This design was run with a modified .lib file in place of the original IHP SG13G2 PDK's. Gate delays, capacitances and power were changed (see the excerpt below), so these are not the results of the original IHP SG13G2. The PDK's .lef, .gds and wire RC files are unchanged.

$ cat config.mk
export PLATFORM = ihp-sg13g2
export DESIGN_NAME = mem_burst_ctrl
export DESIGN_NICKNAME = d
export VERILOG_FILES = /design/src/rtl/mem_burst_pkg.sv /design/src/rtl/mem_burst_addr_gen.sv /design/src/rtl/mem_burst_ctrl.sv
export SDC_FILE = /design/constraint.sdc
export NUM_CORES = 1
export LEC_CHECK = 0
export BUFFER_PORTS_ARGS = -buffer_cell sg13g2_buf_2
export CORE_UTILIZATION = 46
export CTS_BUF_LIST = sg13g2_buf_8
export CTS_CLUSTER_DIAMETER = 30
export DETAILED_ROUTE_END_ITERATION = 8
export LIB_FILES = /design/modified/sg13g2_stdcell_typ_1p20V_25C.lib
export PLACE_DENSITY = 0.83
export SLEW_MARGIN = 20
export SYNTH_ARGS = -nofsm -noshare
export SYNTH_HDL_FRONTEND = slang
export SYNTH_HIERARCHICAL = 1
export SYNTH_SLANG_ARGS = --single-unit
$ cat constraint.sdc
create_clock -name clk -period 1.1 [get_ports clk]
set_input_delay 0 -clock clk [delete_from_list [all_inputs] [get_ports clk]]
set_output_delay 0 -clock clk [all_outputs]
set_load 0.05 [all_outputs]
$ cat src/rtl/mem_burst_pkg.sv
// Shared types and helpers for the paged burst memory slave.
package mem_burst_pkg;

  // Controller states: waiting for an address cycle, or running beats.
  typedef enum logic [0:0] {
    IDLE  = 1'b0,
    BURST = 1'b1
  } state_t;

  // Type used for the burst length parameter.
  typedef int unsigned burst_len_t;

  // Width of a counter that must hold 0..n-1, never narrower than one bit.
  function automatic int unsigned clog2_min1(input burst_len_t n);
    int unsigned w;
    w = $clog2(n);
    return (w == 0) ? 1 : w;
  endfunction

  // True when n is a non-zero power of two.
  function automatic bit is_pow2(input burst_len_t n);
    return (n != 0) && ((n & (n - 1)) == 0);
  endfunction

endpackage

$ cat src/rtl/mem_burst_addr_gen.sv
// Burst address register: loads on the address cycle and steps the in-page
// offset once per beat. The page bits never change during a burst.
// Define MEM_BURST_WRAP_EN to wrap within a BURST_LEN-aligned block instead
// of incrementing linearly through the page.
module mem_burst_addr_gen
  import mem_burst_pkg::*;
#(
  parameter int unsigned DATA_W    = 16,
  parameter int unsigned PAGE_W    = 4,
  parameter burst_len_t  BURST_LEN = 4
) (
  input  logic              clk,
  input  logic              resetH,
  input  logic              load_i,
  input  logic              incr_i,
  input  logic [DATA_W-1:0] addr_i,
  output logic [DATA_W-1:0] addr_o
);

  localparam int unsigned OFF_W = DATA_W - PAGE_W;

  if (BURST_LEN < 1 || BURST_LEN > (1 << OFF_W)) begin : g_len_chk
    $error("mem_burst_addr_gen: BURST_LEN %0d outside 1..2**%0d", BURST_LEN, OFF_W);
  end

  logic [DATA_W-1:0] addr_q, addr_d;
  logic [OFF_W-1:0]  off_q;
  logic [OFF_W-1:0]  off_next;

  assign off_q = addr_q[OFF_W-1:0];

`ifdef MEM_BURST_WRAP_EN
  if (!is_pow2(BURST_LEN)) begin : g_pow2_chk
    $error("mem_burst_addr_gen: wrapping bursts need a power-of-2 BURST_LEN, got %0d", BURST_LEN);
  end

  // Low bits covered by the mask wrap; the block-select bits above them hold.
  localparam logic [OFF_W-1:0] WRAP_MASK = OFF_W'(BURST_LEN - 1);
  assign off_next = (off_q & ~WRAP_MASK) | ((off_q + OFF_W'(1)) & WRAP_MASK);
`else
  // Natural OFF_W-bit overflow keeps the burst inside its page.
  assign off_next = off_q + OFF_W'(1);
`endif

  // Next address: load on acceptance, step the offset on each beat.
  always_comb begin
    // NOTE: assign a default first so every path drives addr_d and no latch is inferred.
    addr_d = addr_q;
    if (load_i) begin
      addr_d = addr_i;
    end else if (incr_i) begin
      addr_d = {addr_q[DATA_W-1 -: PAGE_W], off_next};
    end
  end

  // Address register with synchronous reset.
  always_ff @(posedge clk) begin
    // NOTE: state is updated with non-blocking assignments so all registers see pre-edge values.
    if (resetH) begin
      addr_q <= '0;
    end else begin
      addr_q <= addr_d;
    end
  end

  assign addr_o = addr_q;

endmodule

$ cat src/rtl/mem_burst_ctrl.sv
// Paged burst memory slave on the multiplexed main bus. Decodes one page and
// runs a BURST_LEN-beat read or write burst against the memory array port.
// Optional build macro: MEM_BURST_WRAP_EN (wrapping bursts, see address generator).
module mem_burst_ctrl
  import mem_burst_pkg::*;
#(
  parameter int unsigned       DATA_W    = 16,
  parameter int unsigned       PAGE_W    = 4,
  parameter logic [PAGE_W-1:0] PAGE      = PAGE_W'(4'h2),
  parameter burst_len_t        BURST_LEN = 4
) (
  input  logic              clk,
  input  logic              resetH,
  input  logic              AddrValid,
  input  logic              rw,
  input  logic [DATA_W-1:0] AddrDataIn,
  output logic [DATA_W-1:0] AddrDataOut,
  output logic              AddrDataOE,
  output logic [DATA_W-1:0] MemAddr,
  output logic [DATA_W-1:0] MemDataIn,
  input  logic [DATA_W-1:0] MemDataOut,
  output logic              MemRdEn,
  output logic              MemWrEn,
  output logic              BurstDone
);

  localparam int unsigned      BEAT_W    = clog2_min1(BURST_LEN);
  localparam logic [BEAT_W-1:0] LAST_BEAT = BEAT_W'(BURST_LEN - 1);

  state_t            state_q, state_d;
  logic [BEAT_W-1:0] beat_q, beat_d;
  logic              rw_q, rw_d;
  logic              load;
  logic              incr;
  logic              page_hit;
  logic [DATA_W-1:0] addr_cur;

  assign page_hit = (AddrDataIn[DATA_W-1 -: PAGE_W] == PAGE);

  mem_burst_addr_gen #(
    .DATA_W    (DATA_W),
    .PAGE_W    (PAGE_W),
    .BURST_LEN (BURST_LEN)
  ) u_addr_gen (
    .clk    (clk),
    .resetH (resetH),
    .load_i (load),
    .incr_i (incr),
    .addr_i (AddrDataIn),
    .addr_o (addr_cur)
  );

  // State, beat counter and direction registers with synchronous reset.
  always_ff @(posedge clk) begin
    if (resetH) begin
      state_q <= IDLE;
      beat_q  <= '0;
      rw_q    <= 1'b0;
    end else begin
      state_q <= state_d;
      beat_q  <= beat_d;
      rw_q    <= rw_d;
    end
  end

  // Next-state logic and registered-state output decode.
  always_comb begin
    state_d     = IDLE;
    beat_d      = '0;
    rw_d        = rw_q;
    load        = 1'b0;
    incr        = 1'b0;
    AddrDataOut = '0;
    AddrDataOE  = 1'b0;
    MemAddr     = '0;
    MemDataIn   = '0;
    MemRdEn     = 1'b0;
    MemWrEn     = 1'b0;
    BurstDone   = 1'b0;

    case (state_q)
      IDLE: begin
        // Address cycles are only looked at here; during a burst they are ignored.
        if (AddrValid && page_hit) begin
          state_d = BURST;
          load    = 1'b1;
          rw_d    = rw;
        end
      end

      BURST: begin
        incr    = 1'b1;
        MemAddr = addr_cur;
        if (rw_q) begin
          MemRdEn     = 1'b1;
          AddrDataOE  = 1'b1;
          AddrDataOut = MemDataOut;
        end else begin
          MemWrEn   = 1'b1;
          MemDataIn = AddrDataIn;
        end
        BurstDone = (beat_q == LAST_BEAT);
        if (beat_q != LAST_BEAT) begin
          state_d = BURST;
          beat_d  = beat_q + BEAT_W'(1);
        end
      end

      default: state_d = IDLE;
    endcase
  end

endmodule
$ cat ihp-sg13g2_excerpts/config.mk
# Some lines of ihp-sg13g2/config.mk
# The design's config.mk overrides what is set with ?=.
export DONT_USE_CELLS += \
sg13g2_lgcp_1 \
sg13g2_sighold \
sg13g2_slgcp_1 \
sg13g2_dfrbp_2
export CORE_MARGIN ?= 17.5
export PLACE_DENSITY ?= 0.65
export MIN_ROUTING_LAYER    ?= Metal2
export MAX_ROUTING_LAYER    ?= Metal5
$ cat ihp-sg13g2_excerpts/tech.lef
# Some lines of ihp-sg13g2/lef/sg13g2_tech.lef
LAYER Metal2
  TYPE ROUTING ;
  DIRECTION VERTICAL ;
  PITCH 0.48 ;
  WIDTH 0.20 ;
END Metal2
LAYER Metal3
  TYPE ROUTING ;
  DIRECTION HORIZONTAL ;
  PITCH 0.42 ;
  WIDTH 0.20 ;
END Metal3
LAYER Metal4
  TYPE ROUTING ;
  DIRECTION VERTICAL ;
  PITCH 0.48 ;
  WIDTH 0.20 ;
END Metal4
LAYER Metal5
  TYPE ROUTING ;
  DIRECTION HORIZONTAL ;
  PITCH 0.42 ;
  WIDTH 0.20 ;
END Metal5
# Some lines of ihp-sg13g2/lef/sg13g2_stdcell.lef
SITE CoreSite
  CLASS CORE ;
  SIZE 0.48 BY 3.78 ;
END CoreSite
$ cat ihp-sg13g2_excerpts/setRC.tcl
# Some lines of ihp-sg13g2/setRC.tcl
# Resistance in kohm and capacitance in pF, per um of wire. Final timing uses extracted values instead.
set_layer_rc -layer Metal2 -resistance 2.53519E-03 -capacitance 1.69121E-04
set_layer_rc -layer Metal3 -resistance 1.54329E-03 -capacitance 1.82832E-04
set_layer_rc -layer Metal4 -resistance 6.31424E-04 -capacitance 1.66454E-04
set_layer_rc -layer Metal5 -resistance 6.84051E-04 -capacitance 8.57431E-05
set_wire_rc -signal -resistance 2.07259E-03 -capacitance 1.73072E-04
set_wire_rc -clock -resistance 2.48603E-03 -capacitance 1.44812E-04
$ cat ihp-sg13g2_excerpts/modified/cells.lib
/* Modified .lib (not the original IHP SG13G2 values) */
/* An excerpt, not the whole library; the values are the modified ones that the flow read. Cells:
   for some kinds of gate, the type with the most total area after synthesis of the first run. Some
   cells of the worst setup path after layout of the first run are included. Delay tables are given
   for some arcs of that path, cut to the rows and columns near its slews and loads. Of an arc's
   conditions, only those that set its delay on the path are kept. The other tables are samples, cut
   to their first index points. Other cells, attributes and tables are omitted. */
/* /design/modified/sg13g2_stdcell_typ_1p20V_25C.lib (modified) */
library (sg13g2_stdcell_typ_1p20V_25C) {
  delay_model : table_lookup;
  capacitive_load_unit (1,pf);
  leakage_power_unit : "1pW";
  time_unit : "1ns";
  voltage_unit : "1V";
  nom_voltage : 1.2;
  power_lut_template (POWER_7x7ds1) {
    variable_1 : input_transition_time;
    variable_2 : total_output_net_capacitance;
  }
  lu_table_template (TIMING_DELAY_7x7ds1) {
    variable_1 : input_net_transition;
    variable_2 : total_output_net_capacitance;
  }
  power_lut_template (passive_POWER_7x1ds1) {
    variable_1 : input_transition_time;
  }
  cell (sg13g2_a21oi_1) {
    area : 9.072;
    cell_leakage_power : 169.426;
    pin (Y) {
      direction : "output";
      function : "!((A1*A2)+B1)";
      max_capacitance : 0.3;
      timing () {
        related_pin : "A2";
        timing_sense : negative_unate;
        timing_type : combinational;
        cell_rise (TIMING_DELAY_7x7ds1) {
          index_1 ("0.0186, 0.0966");
          index_2 ("0.001, 0.0234, 0.039");
          values ( \
            "0.0510993, 0.173399, 0.257422", \
            "0.0773058, 0.204262, 0.288416" \
          );
        }
      }
    }
    pin (A1) {
      direction : "input";
      capacitance : 0.00325503;
      rise_capacitance : 0.00322479;
      fall_capacitance : 0.00328527;
    }
    pin (A2) {
      direction : "input";
      capacitance : 0.00329345;
      rise_capacitance : 0.00334349;
      fall_capacitance : 0.00324341;
    }
    pin (B1) {
      direction : "input";
      capacitance : 0.00310855;
      rise_capacitance : 0.0031847;
      fall_capacitance : 0.00303241;
    }
  }
  cell (sg13g2_and2_1) {
    area : 9.072;
    cell_leakage_power : 132.106;
    pin (X) {
      direction : "output";
      function : "(A*B)";
      max_capacitance : 0.3;
      internal_power () {
        related_pin : "B";
        rise_power (POWER_7x7ds1) {
          index_1 ("0.0186, 0.0966");
          index_2 ("0.001, 0.0234, 0.039");
          values ( \
            "0.0119194, 0.0125333, 0.0125369", \
            "0.0115434, 0.0120929, 0.0122399" \
          );
        }
      }
    }
    pin (A) {
      direction : "input";
      capacitance : 0.00322905;
      rise_capacitance : 0.00323135;
      fall_capacitance : 0.00322674;
    }
    pin (B) {
      direction : "input";
      capacitance : 0.00322087;
      rise_capacitance : 0.00328866;
      fall_capacitance : 0.00315308;
    }
  }
  cell (sg13g2_and4_1) {
    area : 14.5152;
    pin (X) {
      direction : "output";
      function : "(A*B*C*D)";
      max_capacitance : 0.3;
      timing () {
        related_pin : "D";
        timing_sense : positive_unate;
        timing_type : combinational;
        cell_rise (TIMING_DELAY_7x7ds1) {
          index_1 ("0.0966, 0.174");
          index_2 ("0.0234, 0.039");
          values ( \
            "0.208204, 0.245886", \
            "0.22611, 0.263783" \
          );
        }
      }
    }
    pin (A) {
      direction : "input";
      capacitance : 0.00300961;
      rise_capacitance : 0.00299263;
      fall_capacitance : 0.00302659;
    }
    pin (B) {
      direction : "input";
      capacitance : 0.00316965;
      rise_capacitance : 0.00321343;
      fall_capacitance : 0.00312586;
    }
    pin (C) {
      direction : "input";
      capacitance : 0.00316381;
      rise_capacitance : 0.00321941;
      fall_capacitance : 0.00310821;
    }
    pin (D) {
      direction : "input";
      capacitance : 0.00317392;
      rise_capacitance : 0.00324151;
      fall_capacitance : 0.00310632;
    }
  }
  cell (sg13g2_buf_1) {
    area : 7.2576;
    cell_leakage_power : 157.753;
    pin (X) {
      direction : "output";
      function : "A";
      max_capacitance : 0.3;
      timing () {
        related_pin : "A";
        timing_sense : positive_unate;
        timing_type : combinational;
        cell_rise (TIMING_DELAY_7x7ds1) {
          index_1 ("0.0966, 0.174, 0.3294");
          index_2 ("0.0234, 0.039, 0.0648");
          values ( \
            "0.110429, 0.142727, 0.195871", \
            "0.126376, 0.158614, 0.211846", \
            "0.150001, 0.182178, 0.23517" \
          );
        }
      }
    }
    pin (A) {
      direction : "input";
      capacitance : 0.00226339;
      rise_capacitance : 0.00229273;
      fall_capacitance : 0.00223405;
    }
  }
  cell (sg13g2_dfrbpq_1) {
    area : 48.9888;
    cell_leakage_power : 990.401;
    pin (Q) {
      direction : "output";
      function : "IQ";
      max_capacitance : 0.3;
      timing () {
        related_pin : "CLK";
        timing_sense : non_unate;
        timing_type : rising_edge;
        cell_rise (TIMING_DELAY_7x7ds1) {
          index_1 ("0.0186, 0.0966");
          index_2 ("0.0234, 0.039");
          values ( \
            "0.197185, 0.235736", \
            "0.231135, 0.269789" \
          );
        }
      }
    }
    pin (CLK) {
      direction : "input";
      capacitance : 0.00282507;
      rise_capacitance : 0.00302874;
      fall_capacitance : 0.00258746;
      internal_power () {
        rise_power (passive_POWER_7x1ds1) {
          index_1 ("0.0186, 0.0966");
          values ( \
            "0.0112677, 0.0108737" \
          );
        }
      }
    }
    pin (D) {
      direction : "input";
      capacitance : 0.00144801;
      rise_capacitance : 0.00143772;
      fall_capacitance : 0.00145831;
    }
    pin (RESET_B) {
      direction : "input";
      capacitance : 0.00518839;
      rise_capacitance : 0.00519852;
      fall_capacitance : 0.00517995;
    }
    ff (IQ,IQN) {
      clear : "RESET_B'";
      clocked_on : "CLK";
      next_state : "D";
    }
  }
  cell (sg13g2_inv_1) {
    area : 5.4432;
    cell_leakage_power : 96.3949;
    pin (Y) {
      direction : "output";
      function : "!(A)";
      max_capacitance : 0.3;
      timing () {
        related_pin : "A";
        timing_sense : negative_unate;
        timing_type : combinational;
        cell_rise (TIMING_DELAY_7x7ds1) {
          index_1 ("0.0186, 0.0966, 0.174");
          index_2 ("0.001, 0.0234, 0.039");
          values ( \
            "0.0191252, 0.0789541, 0.119167", \
            "0.0370451, 0.118462, 0.160278", \
            "0.0459971, 0.149758, 0.19645" \
          );
        }
      }
    }
    pin (A) {
      direction : "input";
      capacitance : 0.00355564;
      rise_capacitance : 0.00361981;
      fall_capacitance : 0.00349148;
    }
  }
  cell (sg13g2_mux2_1) {
    area : 18.144;
    cell_leakage_power : 354.728;
    pin (X) {
      direction : "output";
      function : "(!S*A0)+(S*A1)";
      max_capacitance : 0.3;
      timing () {
        related_pin : "A0";
        timing_sense : positive_unate;
        timing_type : combinational;
        cell_rise (TIMING_DELAY_7x7ds1) {
          index_1 ("0.0186, 0.0966, 0.174");
          index_2 ("0.001, 0.0234, 0.039");
          values ( \
            "0.0715415, 0.135491, 0.175688", \
            "0.103701, 0.167952, 0.208236", \
            "0.125585, 0.190644, 0.231058" \
          );
        }
      }
    }
    pin (A0) {
      direction : "input";
      capacitance : 0.00269713;
      rise_capacitance : 0.00273832;
      fall_capacitance : 0.00265594;
    }
    pin (A1) {
      direction : "input";
      capacitance : 0.00279807;
      rise_capacitance : 0.00283909;
      fall_capacitance : 0.00275705;
    }
    pin (S) {
      direction : "input";
      capacitance : 0.0048988;
      rise_capacitance : 0.00494369;
      fall_capacitance : 0.00485391;
    }
  }
  cell (sg13g2_nand2_1) {
    area : 7.2576;
    cell_leakage_power : 168.991;
    pin (Y) {
      direction : "output";
      function : "!(A*B)";
      max_capacitance : 0.3;
      internal_power () {
        related_pin : "B";
        rise_power (POWER_7x7ds1) {
          index_1 ("0.0186, 0.0966");
          index_2 ("0.001, 0.0234, 0.039");
          values ( \
            "0.00270459, 0.00290915, 0.00287493", \
            "0.00249308, 0.00272041, 0.00272762" \
          );
        }
      }
    }
    pin (A) {
      direction : "input";
      capacitance : 0.0040403;
      rise_capacitance : 0.0040987;
      fall_capacitance : 0.00398191;
    }
    pin (B) {
      direction : "input";
      capacitance : 0.00416937;
      rise_capacitance : 0.00433444;
      fall_capacitance : 0.00400428;
    }
  }
  cell (sg13g2_nand4_1) {
    area : 10.8864;
    pin (Y) {
      direction : "output";
      function : "!(A*B*C*D)";
      max_capacitance : 0.3;
      timing () {
        related_pin : "D";
        timing_sense : negative_unate;
        timing_type : combinational;
        cell_fall (TIMING_DELAY_7x7ds1) {
          index_1 ("0.0966, 0.174");
          index_2 ("0.001, 0.0234");
          values ( \
            "0.0968267, 0.258087", \
            "0.112585, 0.278958" \
          );
        }
      }
    }
    pin (A) {
      direction : "input";
      capacitance : 0.00401944;
      rise_capacitance : 0.00406346;
      fall_capacitance : 0.00397541;
    }
    pin (B) {
      direction : "input";
      capacitance : 0.00421448;
      rise_capacitance : 0.00434977;
      fall_capacitance : 0.00407917;
    }
    pin (C) {
      direction : "input";
      capacitance : 0.0042407;
      rise_capacitance : 0.00439379;
      fall_capacitance : 0.00408761;
    }
    pin (D) {
      direction : "input";
      capacitance : 0.00419908;
      rise_capacitance : 0.00436978;
      fall_capacitance : 0.00402839;
    }
  }
  cell (sg13g2_nor2_1) {
    area : 7.2576;
    cell_leakage_power : 121.898;
    pin (Y) {
      direction : "output";
      function : "!(A+B)";
      max_capacitance : 0.3;
      timing () {
        related_pin : "A";
        timing_sense : negative_unate;
        timing_type : combinational;
        cell_rise (TIMING_DELAY_7x7ds1) {
          index_1 ("0.0186, 0.0966, 0.174");
          index_2 ("0.001, 0.0234, 0.039");
          values ( \
            "0.0285246, 0.117584, 0.178633", \
            "0.0446152, 0.138747, 0.200002", \
            "0.0533582, 0.157213, 0.21925" \
          );
        }
      }
    }
    pin (A) {
      direction : "input";
      capacitance : 0.00416573;
      rise_capacitance : 0.00412669;
      fall_capacitance : 0.00420478;
    }
    pin (B) {
      direction : "input";
      capacitance : 0.00399911;
      rise_capacitance : 0.00410009;
      fall_capacitance : 0.00389812;
    }
  }
  cell (sg13g2_o21ai_1) {
    area : 9.072;
    cell_leakage_power : 184.894;
    pin (Y) {
      direction : "output";
      function : "!((A1+A2)*B1)";
      max_capacitance : 0.3;
      timing () {
        related_pin : "A1";
        timing_sense : negative_unate;
        timing_type : combinational;
        cell_rise (TIMING_DELAY_7x7ds1) {
          index_1 ("0.0186, 0.0966");
          index_2 ("0.001, 0.0234");
          values ( \
            "0.0568153, 0.190083", \
            "0.0810461, 0.217627" \
          );
        }
      }
    }
    pin (A1) {
      direction : "input";
      capacitance : 0.0032704;
      rise_capacitance : 0.00336025;
      fall_capacitance : 0.00318055;
    }
    pin (A2) {
      direction : "input";
      capacitance : 0.00324038;
      rise_capacitance : 0.00342171;
      fall_capacitance : 0.00305905;
    }
    pin (B1) {
      direction : "input";
      capacitance : 0.00311334;
      rise_capacitance : 0.00320063;
      fall_capacitance : 0.00302605;
    }
  }
  cell (sg13g2_or4_1) {
    area : 14.5152;
    cell_leakage_power : 152.654;
    pin (X) {
      direction : "output";
      function : "(A+B+C+D)";
      max_capacitance : 0.3;
      timing () {
        related_pin : "A";
        timing_sense : positive_unate;
        timing_type : combinational;
        cell_rise (TIMING_DELAY_7x7ds1) {
          index_1 ("0.0186, 0.0966");
          index_2 ("0.001, 0.0234, 0.039");
          values ( \
            "0.0655235, 0.133075, 0.175935", \
            "0.107311, 0.174714, 0.217588" \
          );
        }
      }
    }
    pin (A) {
      direction : "input";
      capacitance : 0.00346772;
      rise_capacitance : 0.00348537;
      fall_capacitance : 0.00345007;
    }
    pin (B) {
      direction : "input";
      capacitance : 0.00334618;
      rise_capacitance : 0.00339322;
      fall_capacitance : 0.00329916;
    }
    pin (C) {
      direction : "input";
      capacitance : 0.00330228;
      rise_capacitance : 0.0033706;
      fall_capacitance : 0.00323398;
    }
    pin (D) {
      direction : "input";
      capacitance : 0.00319227;
      rise_capacitance : 0.003332;
      fall_capacitance : 0.00305253;
    }
  }
  cell (sg13g2_tiehi) {
    area : 7.2576;
    cell_leakage_power : 65.6147;
    pin (L_HI) {
      direction : "output";
      function : "1";
    }
  }
  cell (sg13g2_xnor2_1) {
    area : 14.5152;
    cell_leakage_power : 260.988;
    pin (Y) {
      direction : "output";
      function : "!(A^B)";
      max_capacitance : 0.3;
    }
    pin (A) {
      direction : "input";
      capacitance : 0.00702724;
      rise_capacitance : 0.00706873;
      fall_capacitance : 0.00698575;
    }
    pin (B) {
      direction : "input";
      capacitance : 0.00636039;
      rise_capacitance : 0.00638701;
      fall_capacitance : 0.00633376;
    }
  }
  cell (sg13g2_xor2_1) {
    area : 14.5152;
    pin (X) {
      direction : "output";
      function : "(A^B)";
      max_capacitance : 0.3;
      timing () {
        related_pin : "B";
        timing_sense : positive_unate;
        timing_type : combinational;
        when : "!A";
        cell_fall (TIMING_DELAY_7x7ds1) {
          index_1 ("0.0966, 0.174");
          index_2 ("0.001, 0.0234");
          values ( \
            "0.108813, 0.169298", \
            "0.12943, 0.191437" \
          );
        }
      }
    }
    pin (A) {
      direction : "input";
      capacitance : 0.00718159;
      rise_capacitance : 0.00726706;
      fall_capacitance : 0.0070961;
    }
    pin (B) {
      direction : "input";
      capacitance : 0.00641951;
      rise_capacitance : 0.00652096;
      fall_capacitance : 0.00631806;
    }
  }
}
(results with the modified .lib)
* Yosys cells after proc, flatten, opt, wreduce, memory -nomap -nowiden
Index checks and enable logic that the tools add are counted.
** Storage, ports and cells
- Register bits :: 20
- Latch bits :: 0
- Memory bits (writable) :: 0
- ROM bits :: 0
- Input port bits :: 36
- Output and inout port bits :: 52
- Word-level logic and storage cells :: 33
- Memories :: 0
** Cells by class
- Add/sub/neg operators :: 2
- Multipliers :: 0
- Divide/modulo/power cells :: 0
- Magnitude comparators :: 0
- Equal/unequal tests :: 3
- Shift-type cells :: 0
- Muxes and demuxes :: 17
- Bitwise gates (word level) :: 2
- Reduce and logical (&&, ||, !) cells :: 4
** Operators with widths (number)
- $mux W16 :: 6
- $add A12 B1 Y12 const B :: 1
- $mux W12 :: 1
- $mux W1 :: 9
- $eq A4 B2 Y1 const B :: 1
- $reduce_or A3 Y1 :: 1
- $add A2 B1 Y2 const B :: 1
- $eq A2 B2 Y1 const B :: 1
- $ne A2 B2 Y1 const B :: 1
- $not A1 Y1 :: 2
- $pmux W1 S2 :: 1
- $reduce_and A2 Y1 :: 1
- $reduce_bool A2 Y1 :: 1
- $logic_and A1 B1 Y1 :: 1

* Longest topological paths before layout
Gate-level depths: netlist of the first run.
- Depth in word-level cells :: 5
- Mapped depth :: 7
- Depth with buffers taken out :: 6

* Cells and area by module
Netlist of the first run, hierarchy kept.
** Modules (own cells, without submodules)
- mem_burst_addr_gen :: times used 1, cells an instance 91, area each 1487.8 µm², seq. area each 783.8 µm²
- mem_burst_ctrl :: times used 1, cells an instance 76, area each 856.4 µm², seq. area each 196.0 µm²

* Worst setup path after synthesis of the first run
No wires, ideal clock.
- Path kind :: reg-to-reg
- Start :: register state_q
- End :: register u_addr_gen.addr_q[11] (netlist: u_addr_gen/addr_o[11])
- Library setup time :: 112 ps
- Data arrival time :: 799 ps
- Data required time :: 988 ps
- Path slack :: 189 ps
- Stages on the path, launching flop included :: 5
- Buffers on the path :: 0
- Period minus slack after synthesis :: 911 ps
- Cell sequence :: dfrbpq_1 -> nand4_1 -> nor4_1 -> xnor2_1 -> a21oi_1
** On the way
- Cells in the longest elaborated chain, start to end :: 2
- Elaborated cells between the ends (all ways) :: 4
** RTL lines
- start, declared :: RTL line mem_burst_ctrl.sv:30 : state_t state_q, state_d;
- start signal, assigned :: RTL line mem_burst_ctrl.sv:60 : state_q <= state_d;
- $mux W1 :: RTL line mem_burst_ctrl.sv:81 : case (state_q)
- $mux W16 / $reduce_bool A2 Y1 (equally long branches)
- end signal, assigned :: RTL line mem_burst_addr_gen.sv:62 : addr_q <= addr_d;
- end, declared :: RTL line mem_burst_addr_gen.sv:26 : logic [DATA_W-1:0] addr_q, addr_d;
Parallel ways exist; a longest one is shown, timed or not. The select of a mux whose other input is x is not followed.
A chain may end at the register's enable or synchronous reset.

* Worst setup path after layout of the first run
- Start :: register state_q
- End :: register u_addr_gen.addr_q[6] (netlist: u_addr_gen/addr_o[6])
The elaborated chain is that of the path after synthesis.

* Cells and area after synthesis of the first run, for the excerpt's cell types
** Instances and area
- dfrbpq_1 :: number 20, area of all instances 979.8 µm²
- and2_1 :: number 51, area of all instances 462.7 µm²
- nand2_1 :: number 20, area of all instances 145.2 µm²
- a21oi_1 :: number 15, area of all instances 136.1 µm²
- xnor2_1 :: number 8, area of all instances 116.1 µm²
- o21ai_1 :: number 10, area of all instances 90.7 µm²
- xor2_1 :: number 5, area of all instances 72.6 µm²
- buf_1 :: number 8, area of all instances 58.1 µm²
- nand4_1 :: number 3, area of all instances 32.7 µm²
- inv_1 :: number 4, area of all instances 21.8 µm²
- nor2_1 :: number 3, area of all instances 21.8 µm²
- mux2_1 :: number 1, area of all instances 18.1 µm²
- and4_1 :: number 1, area of all instances 14.5 µm²
- or4_1 :: number 1, area of all instances 14.5 µm²
- tiehi :: number 2, area of all instances 14.5 µm²
- types not in the excerpt (9) :: number 15, area of all instances 145.2 µm²
- all cells :: number 167, area of all instances 2344.2 µm²

* Slew, load and delay along the final worst setup path of the first run
With extracted wires. A load is pins plus wire; the timer also models wire resistance, so a delay can differ from the table's value at that load.
** Start of the path
- Path kind :: reg-to-reg
- Clock arrival at the launching flip-flop :: 0.0997 ns
** Arc by arc
- dfrbpq_1 :: arc CLK -> Q, transitions rise -> rise, input wire delay 0.0000 ns, input transition 0.0198 ns, fanout 7, load 0.0311 pF, cell delay 0.2166 ns
- buf_1 :: arc A -> X, transitions rise -> rise, input wire delay 0.0002 ns, input transition 0.1170 ns, fanout 7, load 0.0372 pF, cell delay 0.1431 ns
- and4_1 :: arc D -> X, transitions rise -> rise, input wire delay 0.0006 ns, input transition 0.1165 ns, fanout 4, load 0.0266 pF, cell delay 0.2205 ns
- nand4_1 :: arc D -> Y, transitions rise -> fall, input wire delay 0.0002 ns, input transition 0.1045 ns, fanout 1, load 0.0074 pF, cell delay 0.1443 ns
- xor2_1 :: arc B -> X, transitions fall -> fall, input wire delay 0.0000 ns, input transition 0.1100 ns, fanout 1, load 0.0042 pF, cell delay 0.1210 ns
- a21oi_1 :: arc A2 -> Y, transitions fall -> rise, input wire delay 0.0000 ns, input transition 0.0578 ns, fanout 1, load 0.0018 pF, cell delay 0.0686 ns
** At the end point
- Data arrival time :: 1.0147 ns
- Data required time :: 1.0913 ns
- Path slack :: 0.0766 ns

(results with the modified .lib)
==> results of run 1 <==
## worst reg2reg max path, delay by kind of cell (launching register included)
family | cells | stage delay, ns
AO/OA/AOI/OAI | 1 | 0.07
buffers and inverters | 1 | 0.14
XOR/XNOR | 1 | 0.12
flip-flops | 1 | 0.22
AND/OR/NAND/NOR | 2 | 0.36
## cell type report
type                            count  share of cell area
Clock buffer                        5              0.0344
Timing Repair Buffer              103               0.264
Multi-Input combinational cell    131               0.365
Sequential cell                    20               0.285
Inverter                            5             0.00846
Tie cell                           20              0.0423
## registers in the layout (all words and copies together), names as in the netlist
name / flops
u_addr_gen/addr_o: 16
beat_q: 2
state_q: 1
rw_q: 1
## layout by cell type (no fill, tap or decap), drive strengths merged
cell type and count:
a21oi 15, and2 51, and3 1, and4 1
buf 108, dfrbpq 20, inv 5, mux2 1
nand2 20, nand2b 3, nand3 2, nand4 3
nor2 3, nor2b 3, nor3 2, nor4 2
o21ai 10, or4 1, tiehi 20, xnor2 8
xor2 5
## cell usage after synthesis
cell type  number
tiehi           2
and2_1         51
xor2_1          5
a21oi_1        15
inv_1           4
nor3_1          2
dfrbpq_1       20
nand2b_1        3
mux2_1          1
nand2_1        20
inv_2           1
and4_1          1
nor4_1          2
buf_2           1
nor2b_1         2
o21ai_1        10
nor2_1          3
xnor2_1         8
nor2b_2         1
nand4_1         3
or4_1           1
buf_1           8
and3_1          1
nand3_1         2
## per-layer routing
| metal | vias up | track usage | share of wire |
|---|---|---|---|
| Metal5 | - | 0 | 0 |
| Metal4 | 0 | 0 | 0.010 |
| Metal3 | 18 | 0.0995 | 0.35 |
| Metal2 | 595 | 0.218 | 0.64 |
| Metal1 | 768 | - | - |
## final timing paths
path	end	start
worst max-delay path	u_addr_gen/addr_o[6]	state_q
worst min-delay path	u_addr_gen/addr_o[14]	resetH
worst max register to register	u_addr_gen/addr_o[6]	state_q
worst min register to register	beat_q[0]	beat_q[0]
## through the flow
| step | instances | area (um^2) | util | setup WS, ns |
|---|---|---|---|---|
| floorplan | 185 | 2470 | - | 0.189 |
| global placement | 279 | 3310 | 0.686 | 0.133 |
| detailed placement | 279 | 3310 | 0.686 | 0.105 |
| CTS | 284 | 3430 | 0.710 | 0.0867 |
| global route | 284 | 3430 | 0.710 | 0.0222 |
| finish | 284 | 3430 | 0.710 | 0.0766 |
## logic make-up (layout without fill, tap and decap cells)
family,count (synthesis),after routing,synth area share
flops,20,20,0.418
xor+xnor,13,13,0.0805
simple gates,92,92,0.350
buf+inv,14,113,0.0410
mux,1,1,0.00774
other cells,2,20,0.00619
compound gates,25,25,0.0967
## power groups by stage
stage / combinational, W / sequential [W] / clock [W]
2_1_floorplan: 0.0000595 / 0.00104 / 0
3_3_place_gp: 0.000148 / 0.00104 / 0
3_5_place_dp: 0.000150 / 0.00104 / 0
4_1_cts: 0.000150 / 0.00103 / 0.000728
5_1_grt: 0.000163 / 0.00103 / 0.000759
6_report: 0.000151 / 0.00103 / 0.000720
==> flow_metrics.py, run 1 <==
metrics = {
    "outcome": {
        "status": "finished clean",
    },
    "finish": {
        "fillers": 259,
        "nets": 322,
        "synthToLayoutAreaGrowth_pct": 46.4,
        "diodes": 0,
        "drive_gt1_frac": 0.335,
        "multi_input_area_um2": 1250,
        "seq_area_um2": 980,
    },
    "global_route": {
        "grt_usage": 0.0757,
        "grt-ovfl-total": 0,
        "grt_max_degree": 9,
        "grt_pass1_wl_mm": 9.27,
        "antenna_found_initial": 0,
        "grt_pass1_vias": 1407,
    },
    "routing": {
        "metal3WireLength_mm": 2.10,
        "ant_nets": 0,
        "routed_wl_mm": 6.02,
        "wl_metal4_um": 63,
        "wl_per_cell_um": 21.2,
        "num_vias": 1381,
        "drt-metal2-wl_mm": 3.86,
        "firstDrtPassIters": 4,
        "drt-initial-drc-count": 87,
        "drc": 0,
        "drt-vias-per-instance": 4.86,
    },
    "critical_path": {
        "crit_path_cell_trace": "buf_1 > and4_1 > nand4_1 > xor2_1 > a21oi_1",
        "critPathMaxStageDelay_ns": 0.22,
        "cp.buffers_inverters": 1,
        "crit_path_end_kind": "flip-flop",
        "crit_cells": 5,
        "critical_path.startpoint_type": "flip-flop",
        "required_ns": 1.09,
        "reg2reg_depth": 5,
        "worstSetupPathType": "reg2reg",
        "slowest_stage": "dfrbpq_1",
        "crit_family": "simple AND/OR/NAND/NOR gates",
        "arrival_ns": 1.01,
        "cp_max_fo": 7,
        "rrSetupSlack_ns": 0.08,
    },
    "timing": {
        "timing.setup.tns_ns": 0,
        "finalClockSkew_ns": 0.00227,
        "finalCritPeriodShare": 0.930,
        "drv_fanout": 0,
        "fmax_mhz": 977,
        "slew_headroom": 0.903,
        "finalSetupViolCount": 0,
        "finalHoldViolations": 0,
        "whs_ns": 0.0383,
        "worstMarginPinSlew_ns": 0.243,
        "rsz0062_at_grt": "false",
        "slew_violations": 0,
        "min_period_ns": 1.02,
    },
    "power_and_ir_drop": {
        "ir_worst_vdd_mv": 11.3,
        "p_seq_frac": 0.543,
        "swShare": 0.137,
        "p_leak_nw": 136,
        "finalPower_w": 0.00190,
        "p_per_area_nw_per_um2": 555,
        "internal-power_w": 0.00164,
        "pwr-share-clk": 0.378,
        "combinationalPowerShare": 0.079,
        "power.switching_w": 0.000261,
    },
    "floorplanning": {
        "rows": 18,
        "taps": 0,
        "die_x_um": 106,
        "die_h_um": 106,
        "start_util": 0.485,
        "ios": 88,
        "dieArea_um2": 11300,
        "coreArea_um2": 4830,
    },
    "hold_path": {
        "hold_depth": 2,
        "hold_path.class": "in2reg",
    },
    "synth": {
        "synth_cells": 167,
        "yosysTopAreaCell": "dfrbpq_1",
        "avgSynthCellArea_um2": 14.0,
        "ys_top_cells_by_area": "dfrbpq_1, and2_1, nand2_1, a21oi_1, xnor2_1",
        "synth_seq_cells": 20,
        "ys_warn_count": 4,
        "yosysTopAreaCellShare": 0.418,
        "ys_seq_area_frac": 0.418,
        "synth_cell_types": 24,
        "synth_area_um2": 2340,
    },
    "place": {
        "gp_congestion": 0.519,
        "hpwl_mm": 5.07,
        "io_buffers": 87,
    },
    "cts": {
        "cts.reportedPaths.clkPinSlew_ns": 0.02,
        "hold_buffers": 0,
        "clock-sinks": 20,
        "cts_made_buffers": 5,
        "cts_setup_buffers": 0,
        "clock-root-buffer": "buf_8",
        "h-tree-depth": 2,
        "cts_tree": "built",
        "clock_latency_ns": 0.10,
        "cts_resized": 0,
        "clock_path_buffers": 2,
    },
    "run": {
        "cap_violations": 0,
    },
}
No activity file was read; power rests on OpenSTA's default activity.
==> run 2, diff against run 1 <==
--- a/config.mk
+++ b/config.mk
@@ -5,13 +5,14 @@
 export SDC_FILE = /design/constraint.sdc
 export NUM_CORES = 1
 export LEC_CHECK = 0
-export BUFFER_PORTS_ARGS = -buffer_cell sg13g2_buf_2
-export CORE_UTILIZATION = 46
+export CORE_UTILIZATION = 60
 export CTS_BUF_LIST = sg13g2_buf_8
 export CTS_CLUSTER_DIAMETER = 30
 export DETAILED_ROUTE_END_ITERATION = 8
+export DONT_BUFFER_PORTS = 1
+export GPL_TIMING_DRIVEN = 0
 export LIB_FILES = /design/modified/sg13g2_stdcell_typ_1p20V_25C.lib
-export PLACE_DENSITY = 0.83
+export PLACE_DENSITY = 0.78
 export SLEW_MARGIN = 20
 export SYNTH_ARGS = -nofsm -noshare
 export SYNTH_HDL_FRONTEND = slang
(results with the modified .lib)
==> flow_metrics.py, run 2 (synthesized netlist as in run 1, its figures left out) <==
metrics = {
    "floorplanning": {
        "coreArea_um2": 3740,
        "die_h_um": 97.5,
        "start_util": 0.626,
        "taps": 0,
        "rows": 16,
        "ios": 88,
        "die_x_um": 97.5,
        "dieArea_um2": 9510,
    },
    "timing": {
        "drv_fanout": 0,
        "finalClockSkew_ns": 0.00109,
        "slew_headroom": 0.885,
        "min_period_ns": 1.06,
        "finalCritPeriodShare": 0.961,
        "finalHoldViolations": 0,
        "finalSetupViolCount": 0,
        "timing.setup.tns_ns": 0,
        "slew_violations": 0,
        "fmax_mhz": 946,
        "worstMarginPinSlew_ns": 0.287,
    },
    "global_route": {
        "grt_max_degree": 9,
        "grt_pass1_wl_mm": 8.62,
        "grt_usage": 0.0872,
        "grt-ovfl-total": 0,
        "grt_pass1_vias": 1188,
        "antenna_found_initial": 0,
    },
    "hold_path": {
        "hold_depth": 2,
        "hold_path.class": "in2reg",
    },
    "routing": {
        "drt-initial-drc-count": 93,
        "wl_per_cell_um": 28.9,
        "drc": 0,
        "ant_nets": 0,
        "routed_wl_mm": 5.91,
        "num_vias": 1211,
        "drt-vias-per-instance": 5.94,
        "firstDrtPassIters": 4,
    },
    "finish": {
        "layout_common_cells": "and2_1, nand2_1, dfrbpq_1, tiehi, a21oi_1",
        "stdcell_count": 204,
        "drive_gt1_frac": 0.132,
        "fillers": 184,
        "final_cell_area_um2": 2760,
        "largest_register_ffs": 16,
        "final_common_cell": "and2_1",
        "synthToLayoutAreaGrowth_pct": 17.6,
        "nets": 242,
        "diodes": 0,
        "utilization": 0.736,
    },
    "power_and_ir_drop": {
        "p_seq_frac": 0.560,
        "ir_worst_vdd_mv": 10.2,
        "internal-power_w": 0.00159,
        "combinationalPowerShare": 0.046,
        "p_per_area_nw_per_um2": 668,
        "power.switching_w": 0.000250,
        "swShare": 0.136,
        "pwr-share-clk": 0.393,
        "finalPower_w": 0.00184,
        "p_leak_nw": 97.4,
    },
    "cts": {
        "clock-root-buffer": "buf_8",
        "clock_latency_ns": 0.10,
        "clock-sinks": 20,
        "cts_tree": "built",
        "cts.reportedPaths.clkPinSlew_ns": 0.02,
        "cts_made_buffers": 5,
        "clock_path_buffers": 2,
        "h-tree-depth": 2,
    },
    "critical_path": {
        "rrSetupSlack_ns": 0.07,
        "arrival_ns": 1.06,
        "required_ns": 1.10,
        "reg2reg_depth": 8,
        "worstSetupPathType": "reg2out",
        "critical_path.startpoint_type": "flip-flop",
        "crit_path_end_kind": "output pin",
        "cp_max_fo": 8,
    },
    "place": {
        "gp_congestion": 0.556,
        "dpl_cell_area_um2": 2550,
        "io_buffers": 0,
        "hpwl_mm": 4.76,
        "placedCellCount": 195,
    },
    "outcome": {
        "status": "finished clean",
    },
    "run": {
        "cap_violations": 0,
    },
}
-- run 2: final cells by class --
type,instances,area (um^2),area share
Inverter,5,29.0,0.0105
Sequential cell,20,980,0.355
Multi-Input combinational cell,131,1270,0.462
Timing Repair Buffer,14,145,0.0526
Buffer,9,67.1,0.0243
Clock buffer,5,118,0.0428
Tie cell,20,145,0.0526
-- run 2: stage by stage --
stage,hold slack [ns],setup slack [ns]
after floorplan,0.0475,0.189
final,0.00291,0.0433
after detailed placement,0.0536,-0.000353
after global routing,0.000789,-0.0203
after CTS,0.000347,0.00133
after global placement,0.0533,0.0237
-- run 2: per-layer routing --
| layer | global-route usage | routed length, um |
|---|---|---|
| Metal4 | 0.00265 | 198 |
| Metal2 | 0.240 | 3300 |
| Metal5 | 0 | 0 |
| Metal3 | 0.123 | 2400 |
-- run 2: final timing paths --
check / from / end
worst max register to register: state_q / u_addr_gen/addr_o[10]
worst max-delay path: state_q / MemAddr[9]
worst min-delay path: AddrDataIn[12] / u_addr_gen/addr_o[12]
worst min register to register: beat_q[0] / beat_q[0]
-- run 2: power groups by stage --
| stage | registers (W) | logic (W) | clock network, W |
|---|---|---|---|
| 3_3_place_gp | 0.00104 | 0.0000664 | 0 |
| 5_1_grt | 0.00103 | 0.0000931 | 0.000768 |
| 2_1_floorplan | 0.00104 | 0.0000595 | 0 |
| 6_report | 0.00103 | 0.0000857 | 0.000725 |
| 4_1_cts | 0.00103 | 0.0000826 | 0.000738 |
| 3_5_place_dp | 0.00104 | 0.0000734 | 0 |
-- run 2: timing repair --
item | CTS | global route
endpoints found under the setup margin | 15 | 30
hold endpoints to repair | 7 | 0
pin swaps | 0 | 3
resized for setup | 11 | 6
setup buffers | 0 | 2
hold buffers | 2 | 0
-- run 2: worst max-delay path, stage by stage (launching register included) --
cell	delay, ns
dfrbpq_1	0.17
buf_2	0.10
buf_1	0.10
buf_1	0.15
buf_1	0.10
buf_1	0.13
and2_1	0.21
==> run 3, diff against run 2 <==
--- a/config.mk
+++ b/config.mk
@@ -5,14 +5,14 @@
 export SDC_FILE = /design/constraint.sdc
 export NUM_CORES = 1
 export LEC_CHECK = 0
-export CORE_UTILIZATION = 60
+export BUFFER_PORTS_ARGS = -buffer_cell sg13g2_buf_2
+export CORE_UTILIZATION = 46
 export CTS_BUF_LIST = sg13g2_buf_8
 export CTS_CLUSTER_DIAMETER = 30
 export DETAILED_ROUTE_END_ITERATION = 8
-export DONT_BUFFER_PORTS = 1
 export GPL_TIMING_DRIVEN = 0
 export LIB_FILES = /design/modified/sg13g2_stdcell_typ_1p20V_25C.lib
-export PLACE_DENSITY = 0.78
+export PLACE_DENSITY = 0.83
 export SLEW_MARGIN = 20
 export SYNTH_ARGS = -nofsm -noshare
 export SYNTH_HDL_FRONTEND = slang
(results with the modified .lib)
==> flow_metrics.py, run 3 (synthesized netlist as in run 1, its figures left out) <==
metrics = {
    "cts": {
        "cts.reportedPaths.clkPinSlew_ns": 0.02,
        "h-tree-depth": 2,
        "clock_path_buffers": 2,
        "clock-sinks": 20,
        "cts_made_buffers": 5,
        "clock-root-buffer": "buf_8",
        "clock_latency_ns": 0.10,
        "cts_tree": "built",
    },
    "routing": {
        "drt-vias-per-instance": 5.15,
        "firstDrtPassIters": 4,
        "metal3WireLength_mm": 2.42,
        "drc": 0,
        "routed_wl_mm": 6.59,
        "wl_per_cell_um": 22.9,
        "ant_nets": 0,
        "num_vias": 1482,
        "drt-metal2-wl_mm": 4.03,
        "wl_metal4_um": 120,
        "drt-initial-drc-count": 57,
        "routed.top_layer": "Metal5",
    },
    "global_route": {
        "antenna_found_initial": 0,
        "grt_pass1_wl_mm": 9.91,
        "grt_pass1_vias": 1476,
        "grt_usage": 0.0819,
        "grt-ovfl-total": 0,
        "grt_max_degree": 9,
    },
    "finish": {
        "largest_register_ffs": 16,
        "final_cell_area_um2": 3470,
        "nets": 326,
        "drive_gt1_frac": 0.351,
        "synthToLayoutAreaGrowth_pct": 48.1,
        "final_common_cell": "buf_2",
        "layout_common_cells": "buf_2, and2_1, nand2_1, dfrbpq_1, tiehi",
        "fillers": 263,
        "stdcell_count": 288,
        "diodes": 0,
    },
    "critical_path": {
        "crit_path_cell_trace": "nand4_1 > nor4_1 > xnor2_1 > a21oi_1",
        "crit_family": "simple AND/OR/NAND/NOR gates",
        "critPathMaxStageDelay_ns": 0.32,
        "cp_max_fo": 5,
        "worstSetupPathType": "reg2reg",
        "slowest_stage": "nand4_1",
        "required_ns": 1.09,
        "rr_startpoint": "u_addr_gen/addr_o[1]",
        "arrival_ns": 1.02,
        "crit_path_end_kind": "flip-flop",
        "rrSetupSlack_ns": 0.07,
        "critical_path.startpoint_type": "flip-flop",
        "cp.buffers_inverters": 0,
        "reg2reg_to": "u_addr_gen/addr_o[10]",
        "reg2reg_depth": 4,
    },
    "power_and_ir_drop": {
        "p_per_area_nw_per_um2": 553,
        "p_leak_nw": 132,
        "ir_worst_vdd_mv": 11.5,
    },
    "timing": {
        "finalHoldViolations": 0,
        "timing.setup.tns_ns": 0,
        "min_period_ns": 1.03,
        "drv_fanout": 0,
        "slew_headroom": 0.870,
        "fmax_mhz": 973,
        "whs_ns": 0.00830,
        "finalCritPeriodShare": 0.934,
        "worstMarginPinSlew_ns": 0.326,
        "finalClockSkew_ns": 0.00103,
        "finalSetupViolCount": 0,
        "postLayoutSetupSlackWorst_ns": 0.0725,
        "slew_violations": 0,
        "rsz0062_at_grt": "false",
    },
    "run": {
        "cap_violations": 0,
    },
    "hold_path": {
        "hold_start": "resetH",
        "hold_path.class": "in2reg",
        "hold_depth": 2,
        "min_to": "u_addr_gen/addr_o[12]",
    },
    "outcome": {
        "status": "finished clean",
    },
    "floorplanning": {
        "rows": 18,
        "dieArea_um2": 11300,
        "coreArea_um2": 4830,
        "start_util": 0.485,
        "taps": 0,
        "ios": 88,
        "die_h_um": 106,
        "die_x_um": 106,
    },
    "place": {
        "pre_cts_ws_ns": 0.00387,
        "placedCellCount": 282,
        "hpwl_mm": 5.34,
        "gp_congestion": 0.516,
        "dpl_cell_area_um2": 3340,
        "io_buffers": 87,
    },
}
[run 3: changes by cell type in the layout (fill, tap and decap cells not counted)]
cell / delta
and2_1: +11
and2_2: -11
buf_1: +1
buf_2: +87
buf_4: -2
dlygate4sd3_1: -2
[run 3: per-stage QoR]
step / util / power, W
floorplan: - / 0.00110
global placement: 0.675 / 0.00118
detailed placement: 0.690 / 0.00119
CTS: 0.715 / 0.00192
global route: 0.718 / 0.00197
finish: 0.718 / 0.00192
[run 3: what timing repair did]
| item | in CTS | in global routing |
|---|---|---|
| gates resized for setup | 1 | 5 |
| hold buffers | 0 | 0 |
| endpoints found under the hold margin | 0 | 0 |
| setup buffers | 0 | 1 |
| pin swaps | 0 | 1 |
| endpoints found under the setup margin | 8 | 31 |
[run 3: power by group]
| part | internal (W) | switching, W |
|---|---|---|
| Combinational | 0.0000855 | 0.0000709 |
| Sequential | 0.00102 | 0.00000914 |
| Clock | 0.000536 | 0.000194 |
| Total | 0.00165 | 0.000274 |
[run 3: routing by layer]
metal | global-route usage | vias to the layer above
Metal1 | - | 779
Metal2 | 0.228 | 670
Metal3 | 0.114 | 31
Metal4 | 0 | 2
Metal5 | 0 | -
[run 3: cell type report]
type                            count  area [um^2]  area share
Buffer                              9         67.1      0.0193
Clock buffer                        5          118      0.0340
Inverter                            5         29.0     0.00836
Multi-Input combinational cell    131         1250       0.361
Sequential cell                    20          980       0.282
Tie cell                           20          145      0.0418
Timing Repair Buffer               98          880       0.253
[run 3: how the worst max path moves through the flow]
stage | slack (ns) | start | depth (start not counted) | endpoint
final | 0.07 | u_addr_gen/addr_o[1] | 4 | u_addr_gen/addr_o[10]
after global routing | 0.004 | u_addr_gen/addr_o[1] | 4 | u_addr_gen/addr_o[11]
after CTS | 0.001 | state_q | 8 | u_addr_gen/addr_o[10]
after detailed placement | 0.004 | state_q | 8 | u_addr_gen/addr_o[10]
after global placement | 0.06 | state_q | 4 | u_addr_gen/addr_o[11]
after floorplan | 0.19 | state_q | 4 | u_addr_gen/addr_o[11]
[run 3: worst reg2reg max path, stage by stage (launching register included)]
cell and delay (ns):
dfrbpq_1 0.22, nand4_1 0.32, nor4_1 0.18, xnor2_1 0.12, a21oi_1 0.07
